[src/rtl/img_rx_if.sv]
// Byte-in / bit-out bundle between the UART receiver, the image unpacker and the
// input-image RAM / core controller.
interface img_rx_if #(
    parameter int ADDR_W = 10
);
    logic              rx_rdy;
    logic [7:0]        rx_data;
    logic              img_ack;
    logic              we;
    logic [ADDR_W-1:0] waddr;
    logic              wdata;
    logic              img_rdy;
    logic              ovr;
    logic              busy;

    modport master (
        output rx_rdy, rx_data, img_ack,
        input  we, waddr, wdata, img_rdy, ovr, busy
    );

    modport slave (
        input  rx_rdy, rx_data, img_ack,
        output we, waddr, wdata, img_rdy, ovr, busy
    );
endinterface

[src/rtl/img_rx_unpack.sv]
// Unpacks received bytes LSB-first into single-bit RAM writes and flags a
// complete image until the core acknowledges it.
//
// state | meaning
// IDLE  | waiting for the next byte of the current image
// WRITE | emitting the 8 bit writes of the latched byte
// DONE  | image complete, img_rdy held until img_ack
module img_rx_unpack #(
    parameter int NUM_BITS = 784,
    parameter int ADDR_W   = 10
) (
    input logic        clk,
    input logic        rst_n,
    img_rx_if.slave    bus
);
    localparam logic [1:0] IDLE  = 2'd0;
    localparam logic [1:0] WRITE = 2'd1;
    localparam logic [1:0] DONE  = 2'd2;

    localparam logic [ADDR_W-1:0] LAST_PTR = ADDR_W'(NUM_BITS - 8);
    localparam logic [ADDR_W-1:0] STEP     = ADDR_W'(8);

    logic [1:0]        state;
    logic [ADDR_W-1:0] ptr;
    logic [2:0]        idx;
    logic [7:0]        sr;
    logic              accept;
    logic              drop;

    // An ack arriving alongside a byte lets that byte open the next image.
    assign accept = bus.rx_rdy && ((state == IDLE) || (state == DONE && bus.img_ack));
    assign drop   = bus.rx_rdy && !accept;

    always_ff @(posedge clk or negedge rst_n) begin
        if (!rst_n) begin
            state       <= IDLE;
            ptr         <= '0;
            idx         <= '0;
            sr          <= '0;
            bus.we      <= 1'b0;
            bus.waddr   <= '0;
            bus.wdata   <= 1'b0;
            bus.img_rdy <= 1'b0;
            bus.ovr     <= 1'b0;
            bus.busy    <= 1'b0;
        end else begin
            if (accept) begin
                sr        <= bus.rx_data;
                bus.we    <= 1'b1;
                bus.waddr <= ptr;
                bus.wdata <= bus.rx_data[0];
                bus.busy  <= 1'b1;
                idx       <= 3'd1;
                state     <= WRITE;
            end else begin
                case (state)
                    IDLE: ;
                    WRITE: begin
                        // idx wraps to 0 once bit 7 has been issued
                        if (idx == 3'd0) begin
                            bus.we   <= 1'b0;
                            bus.busy <= 1'b0;
                            if (ptr == LAST_PTR) begin
                                ptr         <= '0;
                                bus.img_rdy <= 1'b1;
                                state       <= DONE;
                            end else begin
                                ptr   <= ptr + STEP;
                                state <= IDLE;
                            end
                        end else begin
                            bus.waddr <= ptr + ADDR_W'(idx);
                            bus.wdata <= sr[idx];
                            idx       <= idx + 3'd1;
                        end
                    end
                    DONE: begin
                        if (bus.img_ack) state <= IDLE;
                    end
                    default: state <= IDLE;
                endcase
            end

            if (state == DONE && bus.img_ack) begin
                bus.img_rdy <= 1'b0;
                bus.ovr     <= 1'b0;
            end else if (drop) begin
                bus.ovr <= 1'b1;
            end
        end
    end
endmodule

[src/flat_wrapper.sv]
// flat-port wrapper written by rule: the top's interface ports become plain ports
module img_rx_unpack_flat 
#(
    parameter int NUM_BITS = 784,
    parameter int ADDR_W   = 10
)
  (clk, rst_n, bus_rx_rdy, bus_rx_data, bus_img_ack, bus_we, bus_waddr, bus_wdata, bus_img_rdy, bus_ovr, bus_busy);
  img_rx_if #(.ADDR_W(ADDR_W)) bus_i ();
  input logic clk;
  input logic rst_n;
  input wire logic [$bits(bus_i.rx_rdy)-1:0] bus_rx_rdy;
  input wire logic [$bits(bus_i.rx_data)-1:0] bus_rx_data;
  input wire logic [$bits(bus_i.img_ack)-1:0] bus_img_ack;
  output wire logic [$bits(bus_i.we)-1:0] bus_we;
  output wire logic [$bits(bus_i.waddr)-1:0] bus_waddr;
  output wire logic [$bits(bus_i.wdata)-1:0] bus_wdata;
  output wire logic [$bits(bus_i.img_rdy)-1:0] bus_img_rdy;
  output wire logic [$bits(bus_i.ovr)-1:0] bus_ovr;
  output wire logic [$bits(bus_i.busy)-1:0] bus_busy;
  assign bus_i.rx_rdy = bus_rx_rdy;
  assign bus_i.rx_data = bus_rx_data;
  assign bus_i.img_ack = bus_img_ack;
  assign bus_we = bus_i.we;
  assign bus_waddr = bus_i.waddr;
  assign bus_wdata = bus_i.wdata;
  assign bus_img_rdy = bus_i.img_rdy;
  assign bus_ovr = bus_i.ovr;
  assign bus_busy = bus_i.busy;
  img_rx_unpack #(.NUM_BITS(NUM_BITS), .ADDR_W(ADDR_W)) u_core (.clk(clk), .rst_n(rst_n), .bus(bus_i));
endmodule
[config.mk]
export PLATFORM = asap7
export DESIGN_NAME = img_rx_unpack_flat
export DESIGN_NICKNAME = d
export VERILOG_FILES = /design/src/rtl/img_rx_if.sv /design/src/rtl/img_rx_unpack.sv /design/src/flat_wrapper.sv
export SDC_FILE = /design/constraint.sdc
export NUM_CORES = 1
export LEC_CHECK = 0
export BUFFER_PORTS_ARGS = -buffer_cell BUFx3_ASAP7_75t_R
export CAP_MARGIN = 10
export CORE_ASPECT_RATIO = 0.6
export CORE_MARGIN = 1
export CORE_UTILIZATION = 50
export CORNER = TC
export CTS_BUF_LIST = BUFx2_ASAP7_75t_R
export DETAILED_ROUTE_END_ITERATION = 8
export PLACE_DENSITY = 0.85
export SYNTH_ARGS = -nofsm -noshare
export SYNTH_HDL_FRONTEND = slang
export SYNTH_SLANG_ARGS = --single-unit
[constraint.sdc]
# times in ps, capacitances in fF
create_clock -name clk -period 590 [get_ports clk]
set_input_delay 29.5 -clock clk [delete_from_list [all_inputs] [get_ports clk]]
set_output_delay 29.5 -clock clk [all_outputs]
set_load 5 [all_outputs]
=== Word-level counts from Yosys, hierarchy flattened ===
Index checks and enable logic that the tools add are counted.

* Add/sub/neg operators: 3
* Order comparisons: 1
* Eq/ne operators: 8
* Multiplexer cells: 27
* Bitwise logic cells: 1
* Reductions and logical operators: 18

{| class="wikitable"
|+ Operators with widths
! cell !! number
|-
| two-way mux 10 bit || 4
|-
| two-way mux 1 bit || 14
|-
| nonzero test 2 bit || 6
|-
| adder 10 x 3 -> 10 bit || 1
|-
| adder 10 x 4 -> 10 bit (second input constant) || 1
|-
| == test 10 bit (second input constant) || 1
|-
| two-way mux 3 bit || 3
|-
| two-way mux 2 bit || 4
|-
| one-hot mux 2 bit (3 select lines) || 1
|-
| AND reduction 3 bit || 2
|-
| < comparator 3 x 4 -> 1 bit (second input constant) || 1
|-
| inequality test 2 x 1 -> 1 bit (second input constant) || 2
|-
| AND reduction 2 bit || 2
|-
| AND reduction 4 bit || 1
|-
| adder 3 x 1 -> 3 bit (second input constant) || 1
|-
| binary-select mux 1 bit (select 3 bit) || 1
|-
| logical AND 1 bit || 3
|-
| zero test 3 bit || 1
|-
| inequality test 3 x 1 -> 1 bit (second input constant) || 1
|-
| inequality test 3 x 2 -> 1 bit (second input constant) || 1
|-
| == test 2 x 1 -> 1 bit (second input constant) || 1
|-
| == test 2 bit (second input constant) || 1
|-
| zero test 2 bit || 1
|-
| inequality test 2 bit (second input constant) || 1
|-
| other kinds (3) || 3
|}

* Bits in registers: 37
* Input port bits: 12
* Output and inout bits: 15

=== Logic depth before layout (Yosys ltp) ===
Gate-level depths: netlist of run 1.

* Depth after elaboration: 8
* Depth in mapped cells: 8

=== Worst setup path after synthesis of run 1 ===
OpenSTA, ideal clock, no wires.

* Path kind: register to register
* Start point: reg u_core.state[1]
* End point: reg, netlist name u_core.bus.waddr[8]
* Setup time: 19.0 ps
* Arrival time: 236.0 ps
* Required time: 571.0 ps
* Slack: 335.1 ps
* Stages on the path, launching flop included: 9
* Path buffers: 2
* Cells stage by stage: DFFASRHQNx1 > BUFx6f > OR2x6 > NAND2x2 > OA21x2 > INVx5 > BUFx12f > NAND2x1 > OA21x2

* Word-level cells in the longest chain between the ends: 6
* Elaborated cells on any way between the ends: 10
* Classes of those cells: eq/ne (3); mux (1); reduce/logical (6)

{| class="wikitable"
|+ RTL lines
! what !! RTL line !! source
|-
| from (decl) || img_rx_unpack.sv:23 || <nowiki>logic [1:0] state;</nowiki>
|-
| from (signal assigned) || img_rx_unpack.sv:36 || <nowiki>state <= IDLE;</nowiki>
|-
| from (signal assigned) || img_rx_unpack.sv:54 || <nowiki>state <= WRITE;</nowiki>
|-
| from (signal assigned) || img_rx_unpack.sv:66 || <nowiki>state <= DONE;</nowiki>
|-
| == test 2 bit || img_rx_unpack.sv:31 || <nowiki>assign accept = bus.rx_rdy && ((state == IDLE) || (state == DONE && bus.img_ack));</nowiki>
|-
| logical AND 1 bit || img_rx_unpack.sv:31 ||
|-
| logical OR 1 bit || img_rx_unpack.sv:31 ||
|-
| logical AND 1 bit || img_rx_unpack.sv:31 ||
|-
| inequality test 2 x 1 -> 1 bit (no line) or nonzero test 2 bit (tied branches) || -- ||
|-
| AND reduction 2 bit (no line) || -- ||
|}

Several ways; a longest one is shown, not always the timed one.
A chain may end at the register's enable or synchronous reset.

=== Worst setup path after layout of run 1 ===
* Start point: reg u_core.idx[0]
* End point: reg u_core.ptr[7]

* Word-level cells in the longest chain between the ends: 2

{| class="wikitable"
|+ RTL lines
! what !! RTL line !! source
|-
| from (decl) || img_rx_unpack.sv:25 || <nowiki>logic [2:0] idx;</nowiki>
|-
| from (signal assigned) || img_rx_unpack.sv:74 || <nowiki>idx <= idx + 3'd1;</nowiki>
|-
| zero test 3 bit || img_rx_unpack.sv:60 || <nowiki>if (idx == 3'd0) begin</nowiki>
|-
| AND reduction 3 bit (no line) || -- ||
|-
| to (signal assigned) || img_rx_unpack.sv:68 || <nowiki>ptr <= ptr + STEP;</nowiki>
|-
| to (decl) || img_rx_unpack.sv:24 || <nowiki>logic [ADDR_W-1:0] ptr;</nowiki>
|}

Every way passes these cells.

==> results.sh, run 1 <==
export IMPL_clkSinkCount=34
export IMPL_gp_congestion=0.504
export IMPL_synth_distinct_cells=30
export IMPL_core_sq_um=46.0
export IMPL_rr_endpoint="u_core.ptr[7]"
export IMPL_syn_to_final_growth_pct=21.9
export IMPL_synthAdderAreaFrac_pct=0
export IMPL_place_hpwl_microns=311
export IMPL_ys_ff_latch=34
export IMPL_fin_nets=239
export IMPL_cts_root_buf="BUFx2"
export IMPL_routed_via_density=6.01
export IMPL_fin_area_sq_um=29.7
export IMPL_cts_buffers=5
export IMPL_synth_xor_area_share_pct=2.64
export IMPL_post_cts_setup_buffers=0
export IMPL_crit_required_ps=625
export IMPL_mostFrequentLayoutCells="DFFASRHQNx1, TIEHIx1, BUFx3, INVx1, BUFx2"
export IMPL_p_per_area_nw_per_um2=11200
export IMPL_die_area_sq_um=81.5
export IMPL_totalWireLength_microns=419
export IMPL_post_place_ws_ps=312
export IMPL_reg2reg_slack_ps=305
export IMPL_cts_tree="done"
export IMPL_grt_max_degree=35
export IMPL_synth_cells=158
export IMPL_finalPower_uw=333
export IMPL_r2r_cells=4
export IMPL_worstPathArrival_ps=320
export IMPL_setup_worst_path_start_class="flop"
export IMPL_fillers=254
export IMPL_drt_iter0_drc=40
export IMPL_hp_class="in -> async"
export IMPL_yosysSeqAreaShare_pct=53.0
export IMPL_fin_ws_ps=305
export IMPL_ios=27
export IMPL_setup_worst_path_class="reg -> reg"
export IMPL_clockBufferDepth=2
export IMPL_fmaxAchievable_mhz=3510
export IMPL_period_share_pct=48.3
export IMPL_grt_pass1_vias=1431
export IMPL_htreeDepth=2
export IMPL_via_count=1598
export IMPL_grt_pass1_wl_microns=680
export IMPL_drv_cap=0
export IMPL_drc=0
export IMPL_clkTransAtPathRegs_ps=32
export IMPL_drive_gt1_share_pct=32.9
export IMPL_synth_compound_area_share_pct=18.0
export IMPL_leakagePower_uw=0.0191
export IMPL_ys_warn_count=1
export IMPL_fin_tns_setup_ps=0
export IMPL_start_util_pct=52.9
export IMPL_end_kind="flop"
export IMPL_rows=19
export IMPL_overflow=0
export IMPL_reg2reg_from="u_core.idx[0]"
export IMPL_syn_area_sq_um=24.3
export IMPL_port_buffers=26
export IMPL_skew_ps=5.00
export IMPL_routedWlPerCell_microns=1.58
export IMPL_synth_comb_area_leader="simple AND/OR/NAND/NOR gates"
export IMPL_grt_use_total_pct=6.80
export IMPL_ant_nets=0
export IMPL_setup_viol=0
export IMPL_ir_drop_uv=3720
export IMPL_final_hold_viol_count=0
export IMPL_path_max_fanout=12
export IMPL_rsz0062_at_grt="no"
export IMPL_clkLatencyLatePin_ps=52
export IMPL_die_h_microns=7.40
export IMPL_synthFlopType="DFFASRHQNx1"
export IMPL_die_x_microns=11.0
export IMPL_slew_headroom_pct=66.6
export IMPL_drv_slew=0
export IMPL_first_pass_iters=2
export IMPL_synth_simple_area_share_pct=18.2
export IMPL_fin_crit_ps=285
export IMPL_n_antenna_cell=0
export IMPL_post_dp_cell_area_sq_um=28.3
export IMPL_status="completed"
export IMPL_synthArstFlopShare_pct=100
export IMPL_syn_area_per_cell_sq_um=0.154
export IMPL_worstMarginPinSlew_ps=107
==> power by group <==
| part | total (uW) | switching, uW | leakage [uW] | internal [uW] |
|---|---|---|---|---|
| sequential | 133 | 27.2 | 0.00585 | 106 |
| combinational | 167 | 86.3 | 0.0128 | 80.2 |
| clock | 33.5 | 22.3 | 0.000512 | 11.1 |
| total | 333 | 136 | 0.0191 | 198 |
==> through the flow <==
stage                     util [%]  hold slack [ps]  instances
after floorplan                  -             8.34        191
after global placement        61.6             46.3        247
after detailed placement      61.6             47.1        247
after CTS                     64.2             1.89        264
after global routing          64.5            0.567        266
final                         64.5            0.150        266
==> routing by layer <==
metal / routed length (microns) / global-route usage (%) / up-vias
M4: 49 / 3.33 / 15
M7: 0 / 0 / -
M2: 181 / 16.0 / 869
M5: 12 / 1.90 / 0
M3: 175 / 12.4 / 96
M6: 0 / 0 / 0
M1: - / - / 618
==> final cells by class <==
type                            instances  area (sq um)  area share, %
Multi-Input combinational cell         91          9.45           31.8
Timing Repair Buffer                   37          3.08           10.4
Sequential cell                        34          12.9           43.4
Clock buffer                            6         0.437           1.47
Tap cell                               38          1.11           3.73
Clock inverter                          2         0.117          0.393
Inverter                               24          1.11           3.73
Tie cell                               34          1.49           5.01
==> critical path, stage by stage (launching register included) <==
cell and delay (ps):
DFFASRHQNx1 106, NAND3x1 18, OR4x1 61, OR4x1 47
XOR2x2 35
==> registers in the layout, indices dropped and copies added (netlist names) <==
| name | cells |
|---|---|
| u_core.bus.busy | 1 |
| u_core.bus.img_rdy | 1 |
| u_core.bus.ovr | 1 |
| u_core.bus.waddr | 10 |
| u_core.bus.wdata | 1 |
| u_core.idx | 3 |
| u_core.ptr | 7 |
| u_core.sr | 8 |
| u_core.state | 2 |
==> timing repair <==
| action | 4_1_cts | 5_1_grt |
|---|---|---|
| hold buffers | 9 | 2 |
| resized for setup | 0 | 0 |
| endpoints found under the hold margin | 42 | 2 |
==> logic make-up (layout without fill, tap and decap cells) <==
| kind of cell | after synthesis | count (layout) |
|---|---|---|
| compound gates | 40 | 40 |
| xor+xnor | 4 | 4 |
| buf+inv | 32 | 69 |
| flops | 34 | 34 |
| other cells | 1 | 34 |
| simple gates | 47 | 47 |
==> worst max-delay path by stage <==
| stage | end | from | slack [ps] |
|---|---|---|---|
| floorplan | u_core.bus.waddr[8] | u_core.state[1] | 335 |
| global placement | u_core.ptr[7] | u_core.idx[0] | 319 |
| detailed placement | u_core.ptr[7] | u_core.idx[0] | 312 |
| CTS | u_core.ptr[7] | u_core.idx[0] | 306 |
| global route | u_core.ptr[7] | u_core.idx[0] | 299 |
| finish | u_core.ptr[7] | u_core.idx[0] | 305 |
==> cell usage after synthesis, drive strengths merged (3+ instances only) <==
master | count | area share (%)
AO21 | 13 | 4.7
OR3 | 3 | 1.1
OR4 | 5 | 2.1
INV | 24 | 4.6
OAI21 | 3 | 1.4
AOI21 | 4 | 1.9
OR2 | 3 | 1.4
NOR2 | 7 | 2.5
DFFASRHQN | 34 | 53
AND3 | 8 | 2.9
BUF | 8 | 3.5
OA211 | 3 | 1.4
OA21 | 12 | 5.0
AND2 | 5 | 1.8
XOR2 | 3 | 2.0
NAND2 | 14 | 5.3
(Power assumes the default switching activity.)
==> inputs of run 2 (changes only) <==
--- a/config.mk
+++ b/config.mk
@@ -5,6 +5,7 @@
 export SDC_FILE = /design/constraint.sdc
 export NUM_CORES = 1
 export LEC_CHECK = 0
+export ABC_AREA = 1
 export BUFFER_PORTS_ARGS = -buffer_cell BUFx3_ASAP7_75t_R
 export CAP_MARGIN = 10
 export CORE_ASPECT_RATIO = 0.6
@@ -13,7 +14,7 @@
 export CORNER = TC
 export CTS_BUF_LIST = BUFx2_ASAP7_75t_R
 export DETAILED_ROUTE_END_ITERATION = 8
-export PLACE_DENSITY = 0.85
+export PLACE_DENSITY = 0.87
 export SYNTH_ARGS = -nofsm -noshare
 export SYNTH_HDL_FRONTEND = slang
 export SYNTH_SLANG_ARGS = --single-unit
==> constraint.sdc (replaced) <==
# times in ps, capacitances in fF
create_clock -name clk -period 260 [get_ports clk]
set_input_delay 13 -clock clk [delete_from_list [all_inputs] [get_ports clk]]
set_output_delay 13 -clock clk [all_outputs]
set_load 5 [all_outputs]
==> results.sh, run 2 <==
export IMPL_status="completed"
export IMPL_ios=27
export IMPL_crit_chain="OAI21x1 -> NOR2x1 -> BUFx3 -> INVx1 -> AO21x1 -> AND2x2"
export IMPL_rows=20
export IMPL_via_count=1645
export IMPL_post_place_ws_ps=20.4
export IMPL_reg2reg_from="u_core.state[1]"
export IMPL_setup_worst_path_class="reg -> reg"
export IMPL_skew_ps=4.32
export IMPL_routed_via_density=5.50
export IMPL_hold_ws_ps=9.17
export IMPL_clkTransAtPathRegs_ps=32
export IMPL_mostFrequentLayoutCells="DFFASRHQNx1, TIEHIx1, BUFx3, INVx1, BUFx2"
export IMPL_yosys_area_top_type="DFFASRHQNx1"
export IMPL_synthTopCellsByCount="DFFASRHQNx1, INVx1, NOR2x1"
export IMPL_wl_m2_microns=176
export IMPL_drc=0
export IMPL_slew_headroom_pct=55.2
export IMPL_hp_class="in -> reg"
export IMPL_syn_to_final_growth_pct=27.6
export IMPL_wl_m3_microns=180
export IMPL_reg_top3="u_core.bus.waddr x10, u_core.sr x8, u_core.ptr x7"
export IMPL_syn_area_sq_um=25.1
export IMPL_grt_use_total_pct=6.80
export IMPL_fin_tns_setup_ps=0
export IMPL_drv_slew=0
export IMPL_regMostFlops="u_core.bus.waddr"
export IMPL_cp_slowest_stage_delay_ps=79
export IMPL_crit_required_ps=296
export IMPL_clockBufferDepth=2
export IMPL_overflow=0
export IMPL_cts_root_buf="BUFx2"
export IMPL_ir_drop_uv=9370
export IMPL_fmaxAchievable_mhz=4040
export IMPL_ys_warn_count=1
export IMPL_leakagePower_uw=0.0213
export IMPL_ant_nets=0
export IMPL_drv_cap=0
export IMPL_first_pass_iters=3
export IMPL_grt_max_degree=35
export IMPL_die_h_microns=7.48
export IMPL_setup_viol=0
export IMPL_n_antenna_cell=0
export IMPL_crit_buf_inv=2
export IMPL_die_x_microns=11.1
export IMPL_post_synth_top_count_cell="DFFASRHQNx1"
export IMPL_cts_tree="done"
export IMPL_grt_pass1_vias=1591
export IMPL_crit_start="u_core.state[1]"
export IMPL_clkLatencyLatePin_ps=51
export IMPL_synth_distinct_cells=28
export IMPL_synthArstFlopShare_pct=100
export IMPL_start_util_pct=51.2
export IMPL_synth_top_area_share_pct=51.4
export IMPL_period_share_pct=95.3
export IMPL_totalWireLength_microns=424
export IMPL_fin_ws_ps=12.2
export IMPL_final_hold_viol_count=0
export IMPL_die_area_sq_um=83.4
export IMPL_worstMarginPinSlew_ps=143
export IMPL_end_kind="flop"
export IMPL_synth_area_leaders="DFFASRHQNx1, NOR2x1, AOI21x1, INVx1, AO21x1"
export IMPL_htreeDepth=2
export IMPL_yosysSeqAreaShare_pct=51.4
export IMPL_port_buffers=26
export IMPL_core_sq_um=49.0
export IMPL_ys_ff_latch=34
export IMPL_path_max_fanout=12
export IMPL_routedWlPerCell_microns=1.42
export IMPL_syn_area_per_cell_sq_um=0.148
export IMPL_post_cts_setup_buffers=0
export IMPL_min_from="bus_rx_data[7]"
export IMPL_cp_top_family="flip-flops"
export IMPL_fin_nets=270
export IMPL_gp_congestion=0.518
export IMPL_grt_pass1_wl_microns=722
export IMPL_p_per_area_nw_per_um2=23400
export IMPL_synthFlopType="DFFASRHQNx1"
export IMPL_fin_crit_ps=248
export IMPL_slowest_stage="DFFASRHQNx1"
export IMPL_wl_m4_microns=52
export IMPL_clkSinkCount=34
export IMPL_top_layer="M5"
export IMPL_cts_buffers=5
export IMPL_rsz0062_at_grt="no"
export IMPL_synth_cells=169
export IMPL_worstPathArrival_ps=283
export IMPL_drt_iter0_drc=26
export IMPL_setup_worst_path_start_class="flop"
export IMPL_drive_gt1_share_pct=35.1
export IMPL_largest_register_ffs=10
export IMPL_place_hpwl_microns=317
run 2: power by group:
group          switching, uW  internal, uW  total [uW]
combinational            216           178         394
sequential              53.1           223         276
clock                   50.6          28.6        79.3
total                    320           430         750
run 2: per-stage QoR:
stage | cells | cell area, sq um | utilization [%] | power [uW]
after floorplan | 202 | 26.5 | - | 605
after global placement | 269 | 29.8 | 60.8 | 666
after detailed placement | 269 | 29.8 | 60.8 | 671
after CTS | 299 | 32.0 | 65.3 | 752
after global routing | 299 | 32.0 | 65.3 | 777
final | 299 | 32.0 | 65.3 | 750
run 2: per-layer routing:
layer	global-route usage (%)	vias up
M7	0	-
M6	0	0
M5	2.48	0
M4	2.82	12
M3	11.3	87
M2	17.3	881
M1	-	665
run 2: logic make-up (layout without fill, tap and decap cells):
family          after synthesis  after routing  share of synthesized area [%]
compound gates               42             42                           17.8
xor+xnor                      3              3                           1.92
buf+inv                      39             96                           9.42
flops                        34             34                           51.4
other cells                   1             34                          0.175
simple gates                 50             50                           19.3
run 2: final cells by class:
cell class                 count  area, sq um
fill                         254         17.0
sequential                    34         12.9
multi-input combinational     95         9.77
timing repair buffer          56         4.64
tie                           34         1.49
inverter                      32         1.44
tap                           40         1.17
clock buffer                   7        0.510
clock inverter                 1       0.0729
run 2: worst register-to-register path: stages (launching register included):
cell and delay (ps):
DFFASRHQNx1 79, OAI21x1 26, NOR2x1 28, BUFx3 40, INVx1 19, AO21x1 19
AND2x2 19
run 2: what timing repair did:
action | 4_1_cts | 5_1_grt
hold buffers | 22 | 0
gates resized for setup | 0 | 0
endpoints found under the hold margin | 46 | 0
run 2: final timing paths:
path	to	slack, ps	cells after the start
max in group asynchronous	u_core.state[0]	215	3
hold reg to reg	u_core.bus.img_rdy	58	1
min in group asynchronous	u_core.idx[1]	11	3
hold / removal	u_core.sr[7]	9	4
setup reg to reg	u_core.idx[1]	12	6
setup / recovery	u_core.idx[1]	12	6
==> inputs of run 3 (changes only) <==
--- a/config.mk
+++ b/config.mk
@@ -6,7 +6,7 @@
 export NUM_CORES = 1
 export LEC_CHECK = 0
 export ABC_AREA = 1
-export BUFFER_PORTS_ARGS = -buffer_cell BUFx3_ASAP7_75t_R
+export BUFFER_PORTS_ARGS = -buffer_cell BUFx2_ASAP7_75t_R
 export CAP_MARGIN = 10
 export CORE_ASPECT_RATIO = 0.6
 export CORE_MARGIN = 1
@@ -18,3 +18,4 @@
 export SYNTH_ARGS = -nofsm -noshare
 export SYNTH_HDL_FRONTEND = slang
 export SYNTH_SLANG_ARGS = --single-unit
+export TNS_END_PERCENT = 1
==> results.sh, run 3 (synthesis gave the netlist of run 2 again) <==
export IMPL_status="completed"
export IMPL_reg2reg_slack_ps=11
export IMPL_skew_ps=4.31
export IMPL_crit_buf_inv=2
export IMPL_wl_m4_microns=57
export IMPL_totalWireLength_microns=404
export IMPL_hold_ws_ps=1.33
export IMPL_fin_tns_setup_ps=0
export IMPL_hp_class="in -> async"
export IMPL_layout_commonest_cell="BUFx2"
export IMPL_drv_slew=0
export IMPL_drt_iter0_drc=43
export IMPL_pwr_share_comb_pct=52.1
export IMPL_final_util_pct=63.6
export IMPL_routed_via_density=5.65
export IMPL_rows=20
export IMPL_place_hpwl_microns=311
export IMPL_final_hold_viol_count=0
export IMPL_slowest_stage="DFFASRHQNx1"
export IMPL_cp_top_family="flip-flops"
export IMPL_seqPwrFrac_pct=38.7
export IMPL_grt_use_total_pct=6.45
export IMPL_routedWlPerCell_microns=1.37
export IMPL_worstMarginPinSlew_ps=145
export IMPL_clockBufferDepth=2
export IMPL_clkLatencyLatePin_ps=49
export IMPL_post_cts_setup_buffers=0
export IMPL_cts_buffers=5
export IMPL_port_buffers=26
export IMPL_switching_power_uw=311
export IMPL_via_count=1661
export IMPL_drc=0
export IMPL_slew_headroom_pct=54.7
export IMPL_syn_to_final_growth_pct=24.3
export IMPL_htreeDepth=2
export IMPL_ios=27
export IMPL_overflow=0
export IMPL_reg2reg_from="u_core.state[1]"
export IMPL_grt_max_degree=35
export IMPL_mostFrequentLayoutCells="BUFx2, DFFASRHQNx1, TIEHIx1, INVx1, NOR2x1"
export IMPL_ant_nets=0
export IMPL_reg_top3="u_core.bus.waddr x10, u_core.sr x8, u_core.ptr x7"
export IMPL_p_int_uw=406
export IMPL_clkPwrFrac_pct=9.3
export IMPL_crit_required_ps=292
export IMPL_clkSinkCount=34
export IMPL_first_pass_iters=3
export IMPL_start_util_pct=51.2
export IMPL_die_x_microns=11.1
export IMPL_largest_register_ffs=10
export IMPL_regMostFlops="u_core.bus.waddr"
export IMPL_cp_slowest_stage_delay_ps=79
export IMPL_core_sq_um=49.0
export IMPL_holdBufCountCts=20
export IMPL_wl_m3_microns=168
export IMPL_crit_chain="OAI21x1 -> NOR2x1 -> BUFx3 -> INVx1 -> AO21x1 -> AND2x2"
export IMPL_die_h_microns=7.48
export IMPL_multiInputGateArea_sq_um=9.77
export IMPL_cts_tree="done"
export IMPL_fmaxAchievable_mhz=4020
export IMPL_period_share_pct=95.6
export IMPL_fin_crit_ps=249
export IMPL_setup_viol=0
export IMPL_setup_worst_path_start_class="flop"
export IMPL_cts_root_buf="BUFx2"
export IMPL_path_max_fanout=12
export IMPL_finalPower_uw=717
export IMPL_grt_pass1_wl_microns=683
export IMPL_ir_drop_uv=9790
export IMPL_drive_gt1_share_pct=33.9
export IMPL_fillers=244
export IMPL_p_sw_share_pct=43.4
export IMPL_gp_congestion=0.521
export IMPL_drv_cap=0
export IMPL_n_antenna_cell=0
export IMPL_wl_m2_microns=167
export IMPL_rr_endpoint="u_core.idx[1]"
export IMPL_end_kind="flop"
export IMPL_ctsResizeCount=0
export IMPL_leakagePower_uw=0.0197
export IMPL_die_area_sq_um=83.4
export IMPL_r2r_cells=6
export IMPL_seq_area_sq_um=12.9
export IMPL_setup_worst_path_class="reg -> reg"
export IMPL_clkTransAtPathRegs_ps=29
export IMPL_rsz0062_at_grt="no"
export IMPL_worstPathArrival_ps=281
export IMPL_grt_pass1_vias=1490
export IMPL_p_per_area_nw_per_um2=23000
export IMPL_fin_nets=267
[run 3: power groups by stage]
stage	Combinational (uW)	Clock, uW	Sequential (uW)
5_1_grt	392	72.3	281
4_1_cts	375	67.1	277
3_5_place_dp	371	0	282
6_report	373	66.4	277
3_3_place_gp	365	0	281
2_1_floorplan	336	0	269
[run 3: final cells by class]
type                    count  share of cell area (%)
multi-input cells          95                    31.4
flip-flops and latches     34                    41.4
well taps                  40                    3.75
clock inverters             1                   0.187
tie cells                  34                    4.78
inverters                  32                    4.63
repair buffers             53                    12.7
clock buffers               5                    1.17
[run 3: worst max path at each step]
| stage | from | end | slack (ps) | cells after the start |
|---|---|---|---|---|
| floorplan | u_core.state[1] | u_core.ptr[8] | 38 | 7 |
| global placement | u_core.state[1] | u_core.idx[1] | 24 | 6 |
| detailed placement | u_core.state[1] | u_core.idx[1] | 20 | 6 |
| CTS | u_core.state[1] | u_core.idx[1] | 13 | 6 |
| global route | u_core.state[1] | u_core.idx[1] | 5 | 6 |
| finish | u_core.state[1] | u_core.idx[1] | 11 | 6 |
[run 3: metal layers]
metal	global-route usage, %	share of wire (%)
M2	17.2	41
M3	10.2	42
M4	2.92	14
M5	1.82	2.7
M6	0	0
M7	0	0
[run 3: stage by stage]
step,worst slack (ps),instance area [sq um],cells
global route,4.62,31.1,294
global placement,23.9,29.3,268
CTS,12.7,31.1,294
finish,11.3,31.1,294
floorplan,38.0,26.5,202
detailed placement,20.3,29.3,268
